## config.mk

```make
export PLATFORM = asap7
export DESIGN_NAME = decode_execute_stage
export DESIGN_NICKNAME = d
export VERILOG_FILES = /design/src/rtl/riscv_pipeline_pkg.sv /design/src/rtl/load_use_hazard_detector.sv /design/src/rtl/decode_execute_stage.sv
export SDC_FILE = /design/constraint.sdc
export NUM_CORES = 1
export LEC_CHECK = 0
export BUFFER_PORTS_ARGS = -buffer_cell BUFx3_ASAP7_75t_R
export CAP_MARGIN = 20
export CORE_MARGIN = 1.5
export CORE_UTILIZATION = 50
export CORNER = WC
export DETAILED_ROUTE_END_ITERATION = 10
export PLACE_DENSITY = 0.82
export SLEW_MARGIN = 5
export SYNTH_ARGS = -nofsm -noshare
export SYNTH_HDL_FRONTEND = slang
export SYNTH_SLANG_ARGS = --single-unit
```

## constraint.sdc

```tcl
# times in ps, capacitances in fF
create_clock -name clock -period 636 [get_ports clock]
set_input_delay 190.8 -clock clock [delete_from_list [all_inputs] [get_ports clock]]
set_output_delay 190.8 -clock clock [all_outputs]
set_load 2 [all_outputs]
```

## src/rtl/riscv_pipeline_pkg.sv

```systemverilog
// Shared pipeline definitions: base-ISA opcodes, the packed control bundle
// carried from decode into execute, and operand-usage helpers per opcode.
package riscv_pipeline_pkg;

    localparam logic [6:0] OP_R      = 7'b0110011;
    localparam logic [6:0] OP_IMM    = 7'b0010011;
    localparam logic [6:0] OP_LOAD   = 7'b0000011;
    localparam logic [6:0] OP_STORE  = 7'b0100011;
    localparam logic [6:0] OP_BRANCH = 7'b1100011;
    localparam logic [6:0] OP_JAL    = 7'b1101111;
    localparam logic [6:0] OP_JALR   = 7'b1100111;
    localparam logic [6:0] OP_LUI    = 7'b0110111;
    localparam logic [6:0] OP_AUIPC  = 7'b0010111;

    typedef struct packed {
        logic       memRead;
        logic       memWrite;
        logic       regWrite;
        logic       aluSrc1;
        logic       aluSrc2;
        logic [3:0] aluOperation;
        logic       pcAdderSrc;
        logic       pcUpdate;
        logic       writeBackFromAluOrMemory;
    } ctrl_t;

    // All-zero bundle: no memory access, no register write-back.
    localparam ctrl_t CTRL_NOP = '0;

    // Unknown opcodes are treated as reading rs1 so a hazard is never missed.
    function automatic logic uses_rs1(input logic [6:0] op);
        return !(op inside {OP_LUI, OP_AUIPC, OP_JAL});
    endfunction

    function automatic logic uses_rs2(input logic [6:0] op);
        return op inside {OP_R, OP_STORE, OP_BRANCH};
    endfunction

endpackage

```

## src/rtl/load_use_hazard_detector.sv

```systemverilog
// Combinational load-use detector: flags a decode instruction that reads the
// destination of a load currently sitting in the execute slot.
module load_use_hazard_detector
    import riscv_pipeline_pkg::*;
#(
    parameter int REG_ADDR_WIDTH = 5
) (
    input  logic [6:0]                opcode,
    input  logic [REG_ADDR_WIDTH-1:0] rs1,
    input  logic [REG_ADDR_WIDTH-1:0] rs2,
    input  logic                      decodeValid,
    input  logic [REG_ADDR_WIDTH-1:0] executeRd,
    input  logic                      executeMemRead,
    input  logic                      executeValid,
    output logic                      loadUseHazard
);

    logic load_in_execute;
    logic rs1_match;
    logic rs2_match;

    // x0 is hard-wired to zero, so a load targeting it never creates a dependency.
    assign load_in_execute = executeValid && executeMemRead && (executeRd != '0);
    assign rs1_match       = uses_rs1(opcode) && (rs1 == executeRd);
    assign rs2_match       = uses_rs2(opcode) && (rs2 == executeRd);
    assign loadUseHazard   = load_in_execute && decodeValid && (rs1_match || rs2_match);

endmodule

```

## src/rtl/decode_execute_stage.sv

```systemverilog
// Decode-to-execute pipeline register with load-use bubble insertion, execute
// stall hold and flush. Optional saturating hazard counters: HAZARD_COUNTER_EN.
module decode_execute_stage
    import riscv_pipeline_pkg::*;
#(
    parameter int DATA_WIDTH     = 32,
    parameter int REG_ADDR_WIDTH = 5,
    parameter int COUNTER_WIDTH  = 16
) (
    input  logic                      clock,
    input  logic                      reset,
    input  logic                      decodeValid,
    input  logic                      flush,
    input  logic                      executeStall,
    input  logic [6:0]                opcode,
    input  logic [DATA_WIDTH-1:0]     pcIn,
    input  logic [DATA_WIDTH-1:0]     readData1,
    input  logic [DATA_WIDTH-1:0]     readData2,
    input  logic [DATA_WIDTH-1:0]     immediateValue,
    input  logic [REG_ADDR_WIDTH-1:0] rs1,
    input  logic [REG_ADDR_WIDTH-1:0] rs2,
    input  logic [REG_ADDR_WIDTH-1:0] rd,
    input  logic [2:0]                funct3,
    input  logic [6:0]                funct7,
    input  ctrl_t                     ctrlIn,
    output logic                      executeValid,
    output logic [DATA_WIDTH-1:0]     pcOut,
    output logic [DATA_WIDTH-1:0]     readData1Out,
    output logic [DATA_WIDTH-1:0]     readData2Out,
    output logic [DATA_WIDTH-1:0]     immediateOut,
    output logic [REG_ADDR_WIDTH-1:0] rs1Out,
    output logic [REG_ADDR_WIDTH-1:0] rs2Out,
    output logic [REG_ADDR_WIDTH-1:0] rdOut,
    output logic [2:0]                funct3Out,
    output logic [6:0]                funct7Out,
    output ctrl_t                     ctrlOut,
    output logic                      decodeStall,
    output logic                      loadUseHazard
`ifdef HAZARD_COUNTER_EN
    ,
    output logic [COUNTER_WIDTH-1:0]  stallCount,
    output logic [COUNTER_WIDTH-1:0]  flushCount
`endif
);

    if (COUNTER_WIDTH < 1) begin : g_counter_width_check
        $error("COUNTER_WIDTH must be at least 1");
    end

    load_use_hazard_detector #(
        .REG_ADDR_WIDTH (REG_ADDR_WIDTH)
    ) u_hazard (
        .opcode         (opcode),
        .rs1            (rs1),
        .rs2            (rs2),
        .decodeValid    (decodeValid),
        .executeRd      (rdOut),
        .executeMemRead (ctrlOut.memRead),
        .executeValid   (executeValid),
        .loadUseHazard  (loadUseHazard)
    );

    // A flush discards the decode slot, so there is nothing left to hold upstream.
    assign decodeStall = !flush && (executeStall || loadUseHazard);

    always_ff @(posedge clock) begin
        if (reset) begin
            executeValid <= 1'b0;
            pcOut        <= '0;
            readData1Out <= '0;
            readData2Out <= '0;
            immediateOut <= '0;
            rs1Out       <= '0;
            rs2Out       <= '0;
            rdOut        <= '0;
            funct3Out    <= '0;
            funct7Out    <= '0;
            ctrlOut      <= CTRL_NOP;
        end else if (flush) begin
            executeValid <= 1'b0;
            ctrlOut      <= CTRL_NOP;
        end else if (!executeStall) begin
            // Data fields are captured even on a bubble; the cleared valid and
            // control bundle make them inert downstream.
            pcOut        <= pcIn;
            readData1Out <= readData1;
            readData2Out <= readData2;
            immediateOut <= immediateValue;
            rs1Out       <= rs1;
            rs2Out       <= rs2;
            rdOut        <= rd;
            funct3Out    <= funct3;
            funct7Out    <= funct7;
            if (loadUseHazard) begin
                executeValid <= 1'b0;
                ctrlOut      <= CTRL_NOP;
            end else begin
                executeValid <= decodeValid;
                ctrlOut      <= decodeValid ? ctrlIn : CTRL_NOP;
            end
        end
    end

`ifdef HAZARD_COUNTER_EN
    localparam logic [COUNTER_WIDTH-1:0] CNT_ONE = COUNTER_WIDTH'(1);

    always_ff @(posedge clock) begin
        if (reset) begin
            stallCount <= '0;
            flushCount <= '0;
        end else begin
            if (decodeStall && (stallCount != '1)) begin
                stallCount <= stallCount + CNT_ONE;
            end
            // Only flushes that actually kill a real instruction are counted.
            if (flush && decodeValid && (flushCount != '1)) begin
                flushCount <= flushCount + CNT_ONE;
            end
        end
    end
`endif

endmodule

```

Yosys cells after proc, flatten, opt, wreduce, memory -nomap -nowiden
Cells that the tools add are included.
- register bits after elaboration: 166
- input port bits: 177
- output and inout port bits: 168
- word-level logic and storage cells: 48
- eq/ne operators: 8
- multiplexer cells: 3
- bitwise logic cells: 2
- reduce and logical (&&, ||, !) cells: 16
- operators by type and width (kind ; count):
    $mux 12 ; 2
    $eq 7x6->1 const B ; 3
    $eq 7x7->1 const B ; 2
    $eq 5x5->1 ; 2
    $eq 7x5->1 const B ; 1
    $logic_and 1x1->1 ; 7
    $reduce_bool 3->1 ; 2
    $reduce_bool 5->1 ; 1
    $logic_not 1->1 ; 2
    $logic_or 1x1->1 ; 2
    $not 1->1 ; 2
    $reduce_and 2->1 ; 1
    $reduce_or 2->1 ; 1
    $mux 1 ; 1

Longest topological paths before layout
Gate-level depths: netlist of run 1.
- depth in word-level cells: 8
- mapped depth: 7
- depth with buffers taken out: 5

Modules after synthesis
Synthesis of run 1 repeated with hierarchy kept, for this count alone.
- cells, all modules: 900
- area total of the unflattened synthesis: 111.027 sq um
- by module, submodules not included (module ; times used ; cells an instance ; area an instance (sq um) ; sequential area each (sq um)):
    decode_execute_stage ; 1 ; 876 ; 108.052 ; 48.406
    load_use_hazard_detector ; 1 ; 24 ; 2.974 ; 0.000

Worst setup path after synthesis of run 1
OpenSTA, ideal clock, no wires.
- path type: in2out
- start point: input port rs2[1]
- end point: output port decodeStall
- arrival time: 395.5 ps
- slack: 49.7 ps
- cell stages on the path: 5
- buffers on the path: 0
- cells stage by stage: XOR2x1 -> AND5x1 -> AND4x2 -> OR3x1 -> AND2x2
- word-level cells in the longest chain between the ends: 6
- ends and longest elaborated chain (item ; RTL line ; text):
    start: declaration ; decode_execute_stage.sv:21 ; input logic [REG_ADDR_WIDTH-1:0] rs2,
    $eq 5x5->1 ; load_use_hazard_detector.sv:25 ; assign rs2_match = uses_rs2(opcode) && (rs2 == executeRd);
    $logic_and 1x1->1 ; load_use_hazard_detector.sv:25 ;
    $logic_or 1x1->1 ; load_use_hazard_detector.sv:26 ; assign loadUseHazard = load_in_execute && decodeValid && (rs1_match || rs2_match);
    $logic_and 1x1->1 ; load_use_hazard_detector.sv:26 ;
    $logic_or 1x1->1 ; decode_execute_stage.sv:64 ; assign decodeStall = !flush && (executeStall || loadUseHazard);
    $logic_and 1x1->1 ; decode_execute_stage.sv:64 ;
    end: declaration ; decode_execute_stage.sv:37 ; output logic decodeStall,
No other way between the ends.

Final worst setup path of run 1
- start point: register rdOut[4]
- end point: output port decodeStall
- word-level cells in the longest chain between the ends: 6
- elaborated cells on any way between the ends: 11
- ends and longest elaborated chain (item ; RTL line ; text):
    start: declaration ; decode_execute_stage.sv:33 ; output logic [REG_ADDR_WIDTH-1:0] rdOut,
    start signal: assignment ; decode_execute_stage.sv:91 ; rdOut <= rd;
    $eq 5x5->1, or another cell as far along ; load_use_hazard_detector.sv:24 ; assign rs1_match = uses_rs1(opcode) && (rs1 == executeRd);
    $logic_and 1x1->1, on equally long branches ; load_use_hazard_detector.sv:24, load_use_hazard_detector.sv:23, load_use_hazard_detector.sv:25 ;
    $logic_or 1x1->1 / $logic_and 1x1->1 (equally long branches) ; load_use_hazard_detector.sv:26 ;
    $logic_and 1x1->1 * ; load_use_hazard_detector.sv:26 ;
    $logic_or 1x1->1 * ; decode_execute_stage.sv:64 ;
    $logic_and 1x1->1 * ; decode_execute_stage.sv:64 ;
Mark *: on every way between the ends. The rest lies on a longest branch, timed or not.

==> results_dict.tcl, run 1 <==
set metrics [dict create \
    syn_inst 907 \
    area_delta_synth_final_pct 23.8 \
    ctsHoldBuffers 0 \
    vias_per_cell 6.28 \
    ys_seq_elements 166 \
    drt_iter0_markers 147 \
    worstPathArrival_ps 481 \
    drive_gt1_share_pct 51.9 \
    grt_usage_pct 9.39 \
    leakage_nw 1840 \
    endpoint_kind "output pin" \
    rows 54 \
    status "finished with violations" \
    dpl.cell_count 1155 \
    synth_area_um2 109 \
    busiest_layer "M2" \
    clk_pin_slew_ps 27 \
    fin_ws_ps -35.4 \
    core_area_um2 214 \
    hold_path_class "in2reg" \
    post-route-util_pct 62.9 \
    ir_worst_vdd_mv 1.71 \
    ys_top_cells_by_count "209 x BUFx2, 172 x INVx1, 166 x DFFHQNx1" \
    final_antenna_net_count 0 \
    hold_end "ctrlOut[10]$_SDFFE_PP0N_" \
    reg2reg_setup_slack_ps 192 \
    tightestPinTransition_ps 173 \
    grt_pass1_vias 7005 \
    use_m3_pct 15.1 \
    failed_checks "negative setup slack" \
    clock_latency_ps 125 \
    r2r-end "executeValid$_SDFFE_PP0N_" \
    cts_buffers 17 \
    yosys-top-cells-area "DFFHQNx1 44%, OA211x2 17%, BUFx2 14%" \
    wl_m3_um 957 \
    r2r_start "rdOut[4]$_SDFFE_PP0P_" \
    crit_type "reg2out" \
    worstPathMaxFanout 5 \
    fill_cells 1105 \
    die-area_um2 315 \
    grt_pass1_wl_um 3830 \
    grt_max_degree 67 \
    yosysWarnings 1 \
    routedWlPerCell_um 2.08 \
    grt_remaining_overflow 0 \
    m2_length_um 873 \
    nets 1249 \
    maxCapViolations 0 \
    drc 0 \
    num_vias 7497 \
    pre_cts_slack_ps -0.715 \
    power.density_nw_per_um2 4550 \
    synth-seq-area-share_pct 44.5 \
    synthArstFlopShare_pct 0 \
    wl_m4_um 443 \
    setup_viol 2 \
    synthFlopType "DFFHQNx1" \
    critPathRequiredTime_ps 445 \
    gp_congestion 0.560 \
    die_w_um 17.8 \
    die_h_um 17.8 \
    fin_crit_sh_pct 106 \
    routed_wirelength_um 2480 \
    synth_fp_nets 1084 \
    slew_violations 0 \
    htreeDepth 4 \
    grtUsagem2_pct 19.6 \
    port_buffers 344 \
    yosysUniqueCellTypes 24 \
    root_buffer "BUFx4" \
    rsz0062_at_grt "yes" \
    avgSynthCellArea_um2 0.120 \
    hold_path_depth 2 \
    firstDrtPassIters 4 \
    cts_max_path_buffers 2 \
    critPathLaunchType "register" \
    grt_util_m4_pct 7.41 \
    finalHoldViolCount 0 \
    r2r_cells 6 \
    cts_tree "built" \
    final.min_clock_period_ps 671 \
    initial_core_util_pct 50.8 \
    dp.final_hpwl_um 1910 \
    antenna_cells 0 \
    synth_top_area_share_pct 44.5 \
    hold_slack_ps 93.1 \
    fin_worst_skew_ps 8.45 \
    clock-sinks 166 \
    hold_start "ctrlIn[10]" \
    yosysMostFrequentCell "BUFx2" \
    max_slew_margin_pct 45.9 \
    fmax_ghz 1.49 \
    layout.cells.non_filler 1193 \
    ioPinCount 345 \
    yosysTopAreaCell "DFFHQNx1" \
]
==> state kept, by name, summed over array words and instances, names as in the netlist <==
| signal | flops |
|---|---|
| immediateOut | 32 |
| pcOut | 32 |
| readData1Out | 32 |
| readData2Out | 32 |
| ctrlOut | 12 |
| funct7Out | 7 |
| rdOut | 5 |
| rs1Out | 5 |
| rs2Out | 5 |
| funct3Out | 3 |
| executeValid | 1 |
==> metal layers <==
layer,part of all wire (%),up-vias
M5,8.2,2
M6,0,0
M1,-,3029
M2,35,3646
M7,0,-
M3,39,621
M4,18,199
==> placed cells by master, fill, tap and decap left out <==
cell type	instances
AND5x1	3
NAND2x1	154
INVx6	3
OA21x2	1
CKINVDCx5p33	1
OR2x4	2
OA211x2	154
NOR3x1	1
BUFx4	1
BUFx24	2
BUFx5	2
INVx5	3
XOR2x1	2
OR2x2	1
XNOR2x1	5
INVx4	1
BUFx6f	6
AND2x2	3
AOI211x1	1
OR5x1	1
BUFx10	17
AND3x1	2
AND4x2	1
BUFx3	345
CKINVDCx6p67	3
BUFx2	13
OR3x1	2
NOR2x1	1
AO32x1	12
OR4x1	1
XOR2x2	3
BUFx4f	1
DFFHQNx1	166
INVx1	171
==> kinds of logic after synthesis <==
logic type             share of synthesized area [%]
AND/OR/NAND/NOR                                 14.1
AO/OA/AOI/OAI                                   18.1
XOR/XNOR                                        1.57
flip-flops                                      44.5
buffers and inverters                           21.8
==> power by group <==
part / switching [mW] / internal (mW) / total [mW]
logic: 0.0442 / 0.0623 / 0.108
clock network: 0.103 / 0.129 / 0.232
registers: 0.0107 / 0.262 / 0.273
==> worst max-delay path, cell delays in order, from the launching register on <==
cell	delay, ps
DFFHQNx1	113
AND5x1	77
OR4x1	34
AOI211x1	22
OR3x1	50
AND2x2	33
BUFx6f	26
==> worst max path at each step <==
stage | from | endpoint | slack (ps)
detailed placement | rs1[0] | decodeStall | -0.7
CTS | rdOut[1]$_SDFFE_PP0P_ | decodeStall | -40
global route | rdOut[1]$_SDFFE_PP0P_ | decodeStall | -55
finish | rdOut[4]$_SDFFE_PP0P_ | decodeStall | -35
floorplan | rs2[1] | decodeStall | 50
global placement | rs1[0] | decodeStall | -1
==> cell type report <==
cell class,instances,area (um2),area share [%]
Clock inverter,10,2.03,1.51
Sequential cell,166,48.4,36.0
Inverter,172,7.57,5.62
Timing Repair Buffer,365,32.2,23.9
Clock buffer,22,4.64,3.44
Tap cell,108,3.15,2.34
Multi-Input combinational cell,350,36.7,27.2
==> per-stage QoR <==
step	power, mW	setup TNS (ps)	area (um2)
after CTS	0.617	-67.9	134
after floorplan	0.354	0	109
after global routing	0.631	-96.9	135
after detailed placement	0.388	-0.715	127
final	0.613	-57.0	135
after global placement	0.387	-1.24	127
==> what timing repair did <==
item,4_1_cts,5_1_grt
resized for setup,1,0
endpoints found under the setup margin,2,2
setup buffers,4,2
pin swaps,8,1
No activity file was read; power rests on OpenSTA's default activity.
==> run 2, diff against run 1 <==
--- a/config.mk
+++ b/config.mk
@@ -11,7 +11,9 @@
 export CORE_UTILIZATION = 50
 export CORNER = WC
 export DETAILED_ROUTE_END_ITERATION = 10
+export GPL_ROUTABILITY_DRIVEN = 1
 export PLACE_DENSITY = 0.82
+export RECOVER_POWER = 50
 export SLEW_MARGIN = 5
 export SYNTH_ARGS = -nofsm -noshare
 export SYNTH_HDL_FRONTEND = slang
==> run 2 against run 1 <==
  * Fmax about the same
  * First-iteration DRC count fell by 21%
  * The run ends with max-slew violations, negative setup slack unresolved
  * Sequential power about the same
==> results_dict.tcl, run 2 (synthesis results as in run 1) <==
set metrics [dict create \
    hold_path_class "in2reg" \
    hold_start "ctrlIn[5]" \
    endpoint_kind "output pin" \
    ff_latch_area_um2 48.4 \
    cts_max_path_buffers 2 \
    startpoint "rdOut[4]$_SDFFE_PP0P_" \
    fin_worst_skew_ps 8.47 \
    final_antenna_net_count 0 \
    gp_congestion 0.560 \
    max_slew_margin_pct -78.5 \
    critPathSlowestCell "DFFHQNx1" \
    tightestPinTransition_ps 571 \
    die-area_um2 315 \
    cts_tree "built" \
    cp_num_buf_inv 1 \
    vias_per_cell 6.30 \
    worstPathCellList "AND5x1 > OR4x1 > AOI211x1 > OR3x1 > AND2x2 > BUFx6f" \
    area_delta_synth_final_pct 23.5 \
    worstPathArrival_ps 481 \
    port_buffers 344 \
    grt_max_degree 67 \
    power.density_nw_per_um2 4560 \
    fin_ws_ps -35.3 \
    pre_cts_slack_ps -0.715 \
    antenna_cells 0 \
    rows 54 \
    die_h_um 17.8 \
    r2r_start "rdOut[4]$_SDFFE_PP0P_" \
    core_area_um2 214 \
    fmax_ghz 1.49 \
    root_buffer "BUFx4" \
    final.min_clock_period_ps 671 \
    layout.cells.non_filler 1193 \
    slew_violations 67 \
    maxCapViolations 0 \
    routedWlPerCell_um 2.08 \
    dp.final_hpwl_um 1910 \
    mostFrequentLayoutCells "343 x BUFx3, 172 x INVx1, 166 x DFFHQNx1, 154 x NAND2x1, 154 x OA211x2" \
    worstPathMaxFanout 5 \
    grt_usage_pct 9.39 \
    fin_crit_sh_pct 106 \
    finalHoldViolCount 0 \
    max_stage_delay_ps 113 \
    setup_viol 2 \
    finalSetupTns_ps -58.4 \
    num_vias 7513 \
    crit_type "reg2out" \
    clk_pin_slew_ps 27 \
    die_w_um 17.8 \
    layout_commonest_cell "BUFx3" \
    grt_pass1_vias 7005 \
    critPathRequiredTime_ps 445 \
    finalPower_uw 613 \
    drc 0 \
    initial_core_util_pct 50.8 \
    nets 1249 \
    grt_pass1_wl_um 3830 \
    clock_latency_ps 125 \
    drt_iter0_markers 116 \
    status "finished with violations" \
    ioPinCount 345 \
    final_cell_area_um2 134 \
    cts_buffers 17 \
    htreeDepth 4 \
    crit_family "simple AND/OR/NAND/NOR gates" \
    grt_remaining_overflow 0 \
    dpl.cell_count 1155 \
    firstDrtPassIters 3 \
    multiInputGateArea_um2 36.7 \
    failed_checks "max-slew violations, negative setup slack" \
    fill_cells 1110 \
    clock-sinks 166 \
    rsz0062_at_grt "yes" \
    routed_wirelength_um 2480 \
    drive_gt1_share_pct 51.8 \
    ir_worst_vdd_mv 1.71 \
    leakage_nw 1830 \
    placedInstanceArea_um2 127 \
    critPathLaunchType "register" \
]
[run 2: repair_timing]
action                                  in CTS  in global routing
pin swaps                                    8                  1
setup buffers                                4                  2
hold buffers                                 0                  0
gates resized for setup                      1                  0
cloned                                       0                  0
endpoints found under the setup margin       2                  2
[run 2: path summary, 6_finish.rpt]
path / end / slack, ps / cells after the start
worst min register to register: ctrlOut[2]$_SDFFE_PP0N_ / 100 / 2
worst max-delay path: decodeStall / -35 / 6
worst min-delay path: ctrlOut[5]$_SDFFE_PP0N_ / 93 / 2
worst max register to register: executeValid$_SDFFE_PP0N_ / 193 / 6
[run 2: area by class of cell]
cell class / count / area share, %
Timing Repair Buffer: 365 / 23.8
Tap cell: 108 / 2.34
Clock inverter: 10 / 1.51
Multi-Input combinational cell: 350 / 27.3
Inverter: 172 / 5.60
Clock buffer: 22 / 3.45
Sequential cell: 166 / 36.0
[run 2: worst register-to-register path, stage by stage, from the launching register on]
cell and delay (ps):
DFFHQNx1 113, AND5x1 78, OR4x1 34, AOI211x1 22, BUFx2 42, NOR3x1 63, OR2x4 67
[run 2: per-layer routing]
layer,wire [um],vias up,track usage (%),part of all wire [%]
M7,0,-,0,0
M6,0,0,0,0
M5,204,4,4.90,8.2
M4,440,201,7.41,18
M3,965,602,15.1,39
M2,874,3677,19.6,35
M1,-,3029,-,-
[run 2: power by group]
| group | total (mW) | switching [mW] | internal (mW) | leakage [nW] |
|---|---|---|---|---|
| combinational | 0.108 | 0.0441 | 0.0624 | 1260 |
| sequential | 0.273 | 0.0107 | 0.262 | 456 |
| clock | 0.232 | 0.103 | 0.129 | 117 |
[run 2: per-stage QoR]
step	util [%]	hold WS, ps
after floorplan	-	130
after global placement	59.5	101
after detailed placement	59.5	101
after CTS	62.8	89.7
after global routing	62.7	83.3
final	62.7	93.2
==> run 3, diff against run 2 <==
--- a/config.mk
+++ b/config.mk
@@ -10,9 +10,10 @@
 export CORE_MARGIN = 1.5
 export CORE_UTILIZATION = 50
 export CORNER = WC
+export CTS_CLUSTER_DIAMETER = 30
 export DETAILED_ROUTE_END_ITERATION = 10
 export GPL_ROUTABILITY_DRIVEN = 1
-export PLACE_DENSITY = 0.82
+export PLACE_DENSITY_LB_ADDON = 0.25
 export RECOVER_POWER = 50
 export SLEW_MARGIN = 5
 export SYNTH_ARGS = -nofsm -noshare
==> constraint.sdc (replaced) <==
# times in ps, capacitances in fF
create_clock -name clock -period 636 [get_ports clock]
set_input_delay 95.4 -clock clock [delete_from_list [all_inputs] [get_ports clock]]
set_output_delay 95.4 -clock clock [all_outputs]
set_load 2 [all_outputs]
==> run 3 against run 2 <==
  * The flow finishes with violations (max-capacitance violations, max-slew violations)
  * Cell area is 0.18% lower
  * Critical path type unchanged
  * Hold slack worse by 76 ps
  * Sequential share of layout area is 0.067 points higher
  * Critical path depth stayed put
  * Non-clock buffer count is 1 lower
==> results_dict.tcl, run 3 (synthesis results as in run 1) <==
set metrics [dict create \
    rows 54 \
    cts_buffers 17 \
    drive_gt1_share_pct 51.7 \
    area_delta_synth_final_pct 23.3 \
    fin_worst_skew_ps 7.40 \
    nets 1248 \
    grt_pass1_vias 6903 \
    tightestPinTransition_ps 740 \
    cts_max_path_buffers 2 \
    critPathRequiredTime_ps 541 \
    hold_path_class "in2reg" \
    setup_viol 0 \
    htreeDepth 4 \
    post-route-util_pct 62.6 \
    grt_pass1_wl_um 3670 \
    fin_crit_sh_pct 93.1 \
    drc 0 \
    die_h_um 17.8 \
    failed_checks "max-capacitance violations, max-slew violations" \
    finalHoldViolCount 0 \
    grt_max_degree 97 \
    ioPinCount 345 \
    endpoint_kind "output pin" \
    core_area_um2 214 \
    max_slew_margin_pct -131 \
    slew_violations 88 \
    ir_worst_vdd_mv 2.09 \
    gp_congestion 0.558 \
    die_w_um 17.8 \
    cts_resized 0 \
    worstPathArrival_ps 496 \
    initial_core_util_pct 50.8 \
    fmax_ghz 1.69 \
    final_antenna_net_count 0 \
    num_vias 7388 \
    pre_cts_slack_ps 155 \
    final.min_clock_period_ps 592 \
    layout_commonest_cell "BUFx3" \
    grt_remaining_overflow 0 \
    worstPathMaxFanout 5 \
    cts_tree "built" \
    routed_wirelength_um 2420 \
    grt_usage_pct 8.99 \
    antenna_cells 0 \
    finalSetupTns_ps 0 \
    status "finished with violations" \
    clock_latency_ps 124 \
    r2r_cells 5 \
    routedWlPerCell_um 2.03 \
    final_cell_area_um2 134 \
    leakage_nw 1800 \
    vias_per_cell 6.20 \
    rsz0062_at_grt "no" \
    drt_iter0_markers 193 \
    port_buffers 344 \
    firstDrtPassIters 4 \
    clk_pin_slew_ps 27 \
    hold_path_depth 2 \
    fill_cells 1164 \
    fin_ws_ps 44.2 \
    hold_slack_ps 16.7 \
    clock-sinks 166 \
    mostFrequentLayoutCells "298 x BUFx3, 172 x INVx1, 166 x DFFHQNx1, 154 x NAND2x1, 154 x OA211x2" \
    root_buffer "BUFx4" \
    dp.final_hpwl_um 1830 \
    maxCapViolations 1 \
    crit_type "reg2out" \
    critPathLaunchType "register" \
    power.density_nw_per_um2 4720 \
    die-area_um2 315 \
    placedInstanceArea_um2 127 \
]
-- run 3: area by class of cell --
class	instances	area, um2	share of cell area [%]
clock buffer	24	5.70	4.25
clock inverter	7	1.56	1.16
inverter	172	7.52	5.61
multi-input combinational	350	36.7	27.4
sequential	166	48.4	36.1
tap	108	3.15	2.35
timing repair buffer	364	31.1	23.2
-- run 3: worst paths after layout --
check        slack, ps                startpoint                        end
max                 44     rdOut[1]$_SDFFE_PP0P_                decodeStall
min                 17                 funct7[2]  funct7Out[2]$_SDFFE_PP0P_
max reg2reg        211     rdOut[3]$_SDFFE_PP0P_    ctrlOut[8]$_SDFFE_PP0N_
min reg2reg        101  ctrlOut[10]$_SDFFE_PP0N_   ctrlOut[10]$_SDFFE_PP0N_
-- run 3: where the power goes --
part	internal [mW]	leakage (nW)	switching, mW
combinational	0.0621	1210	0.0433
sequential	0.262	456	0.0109
clock	0.156	133	0.0969
total	0.480	1800	0.151
-- run 3: repair_timing --
item,in CTS,in global routing
hold buffers,12,0
setup endpoints to repair,0,0
endpoints found under the hold margin,12,0
setup buffers,0,0
-- run 3: metrics by stage --
stage	std cells	total power, mW
finish	1191	0.633
global route	1191	0.650
CTS	1191	0.638
detailed placement	1148	0.388
global placement	1148	0.387
floorplan	907	0.354
-- run 3: worst max-delay path, stage by stage, from the launching register on --
cell	delay [ps]
DFFHQNx1	117
XOR2x1	47
AND5x1	63
AND4x2	61
OR3x1	28
AND2x2	28
BUFx3	27
-- run 3: routing by layer --
layer / vias to the layer above / global-route usage [%] / routed length, um
M7: - / 0 / 0
M6: 0 / 0 / 0
M5: 2 / 5.59 / 236
M4: 199 / 6.76 / 389
M3: 541 / 13.8 / 899
M2: 3618 / 19.1 / 894
M1: 3028 / - / -
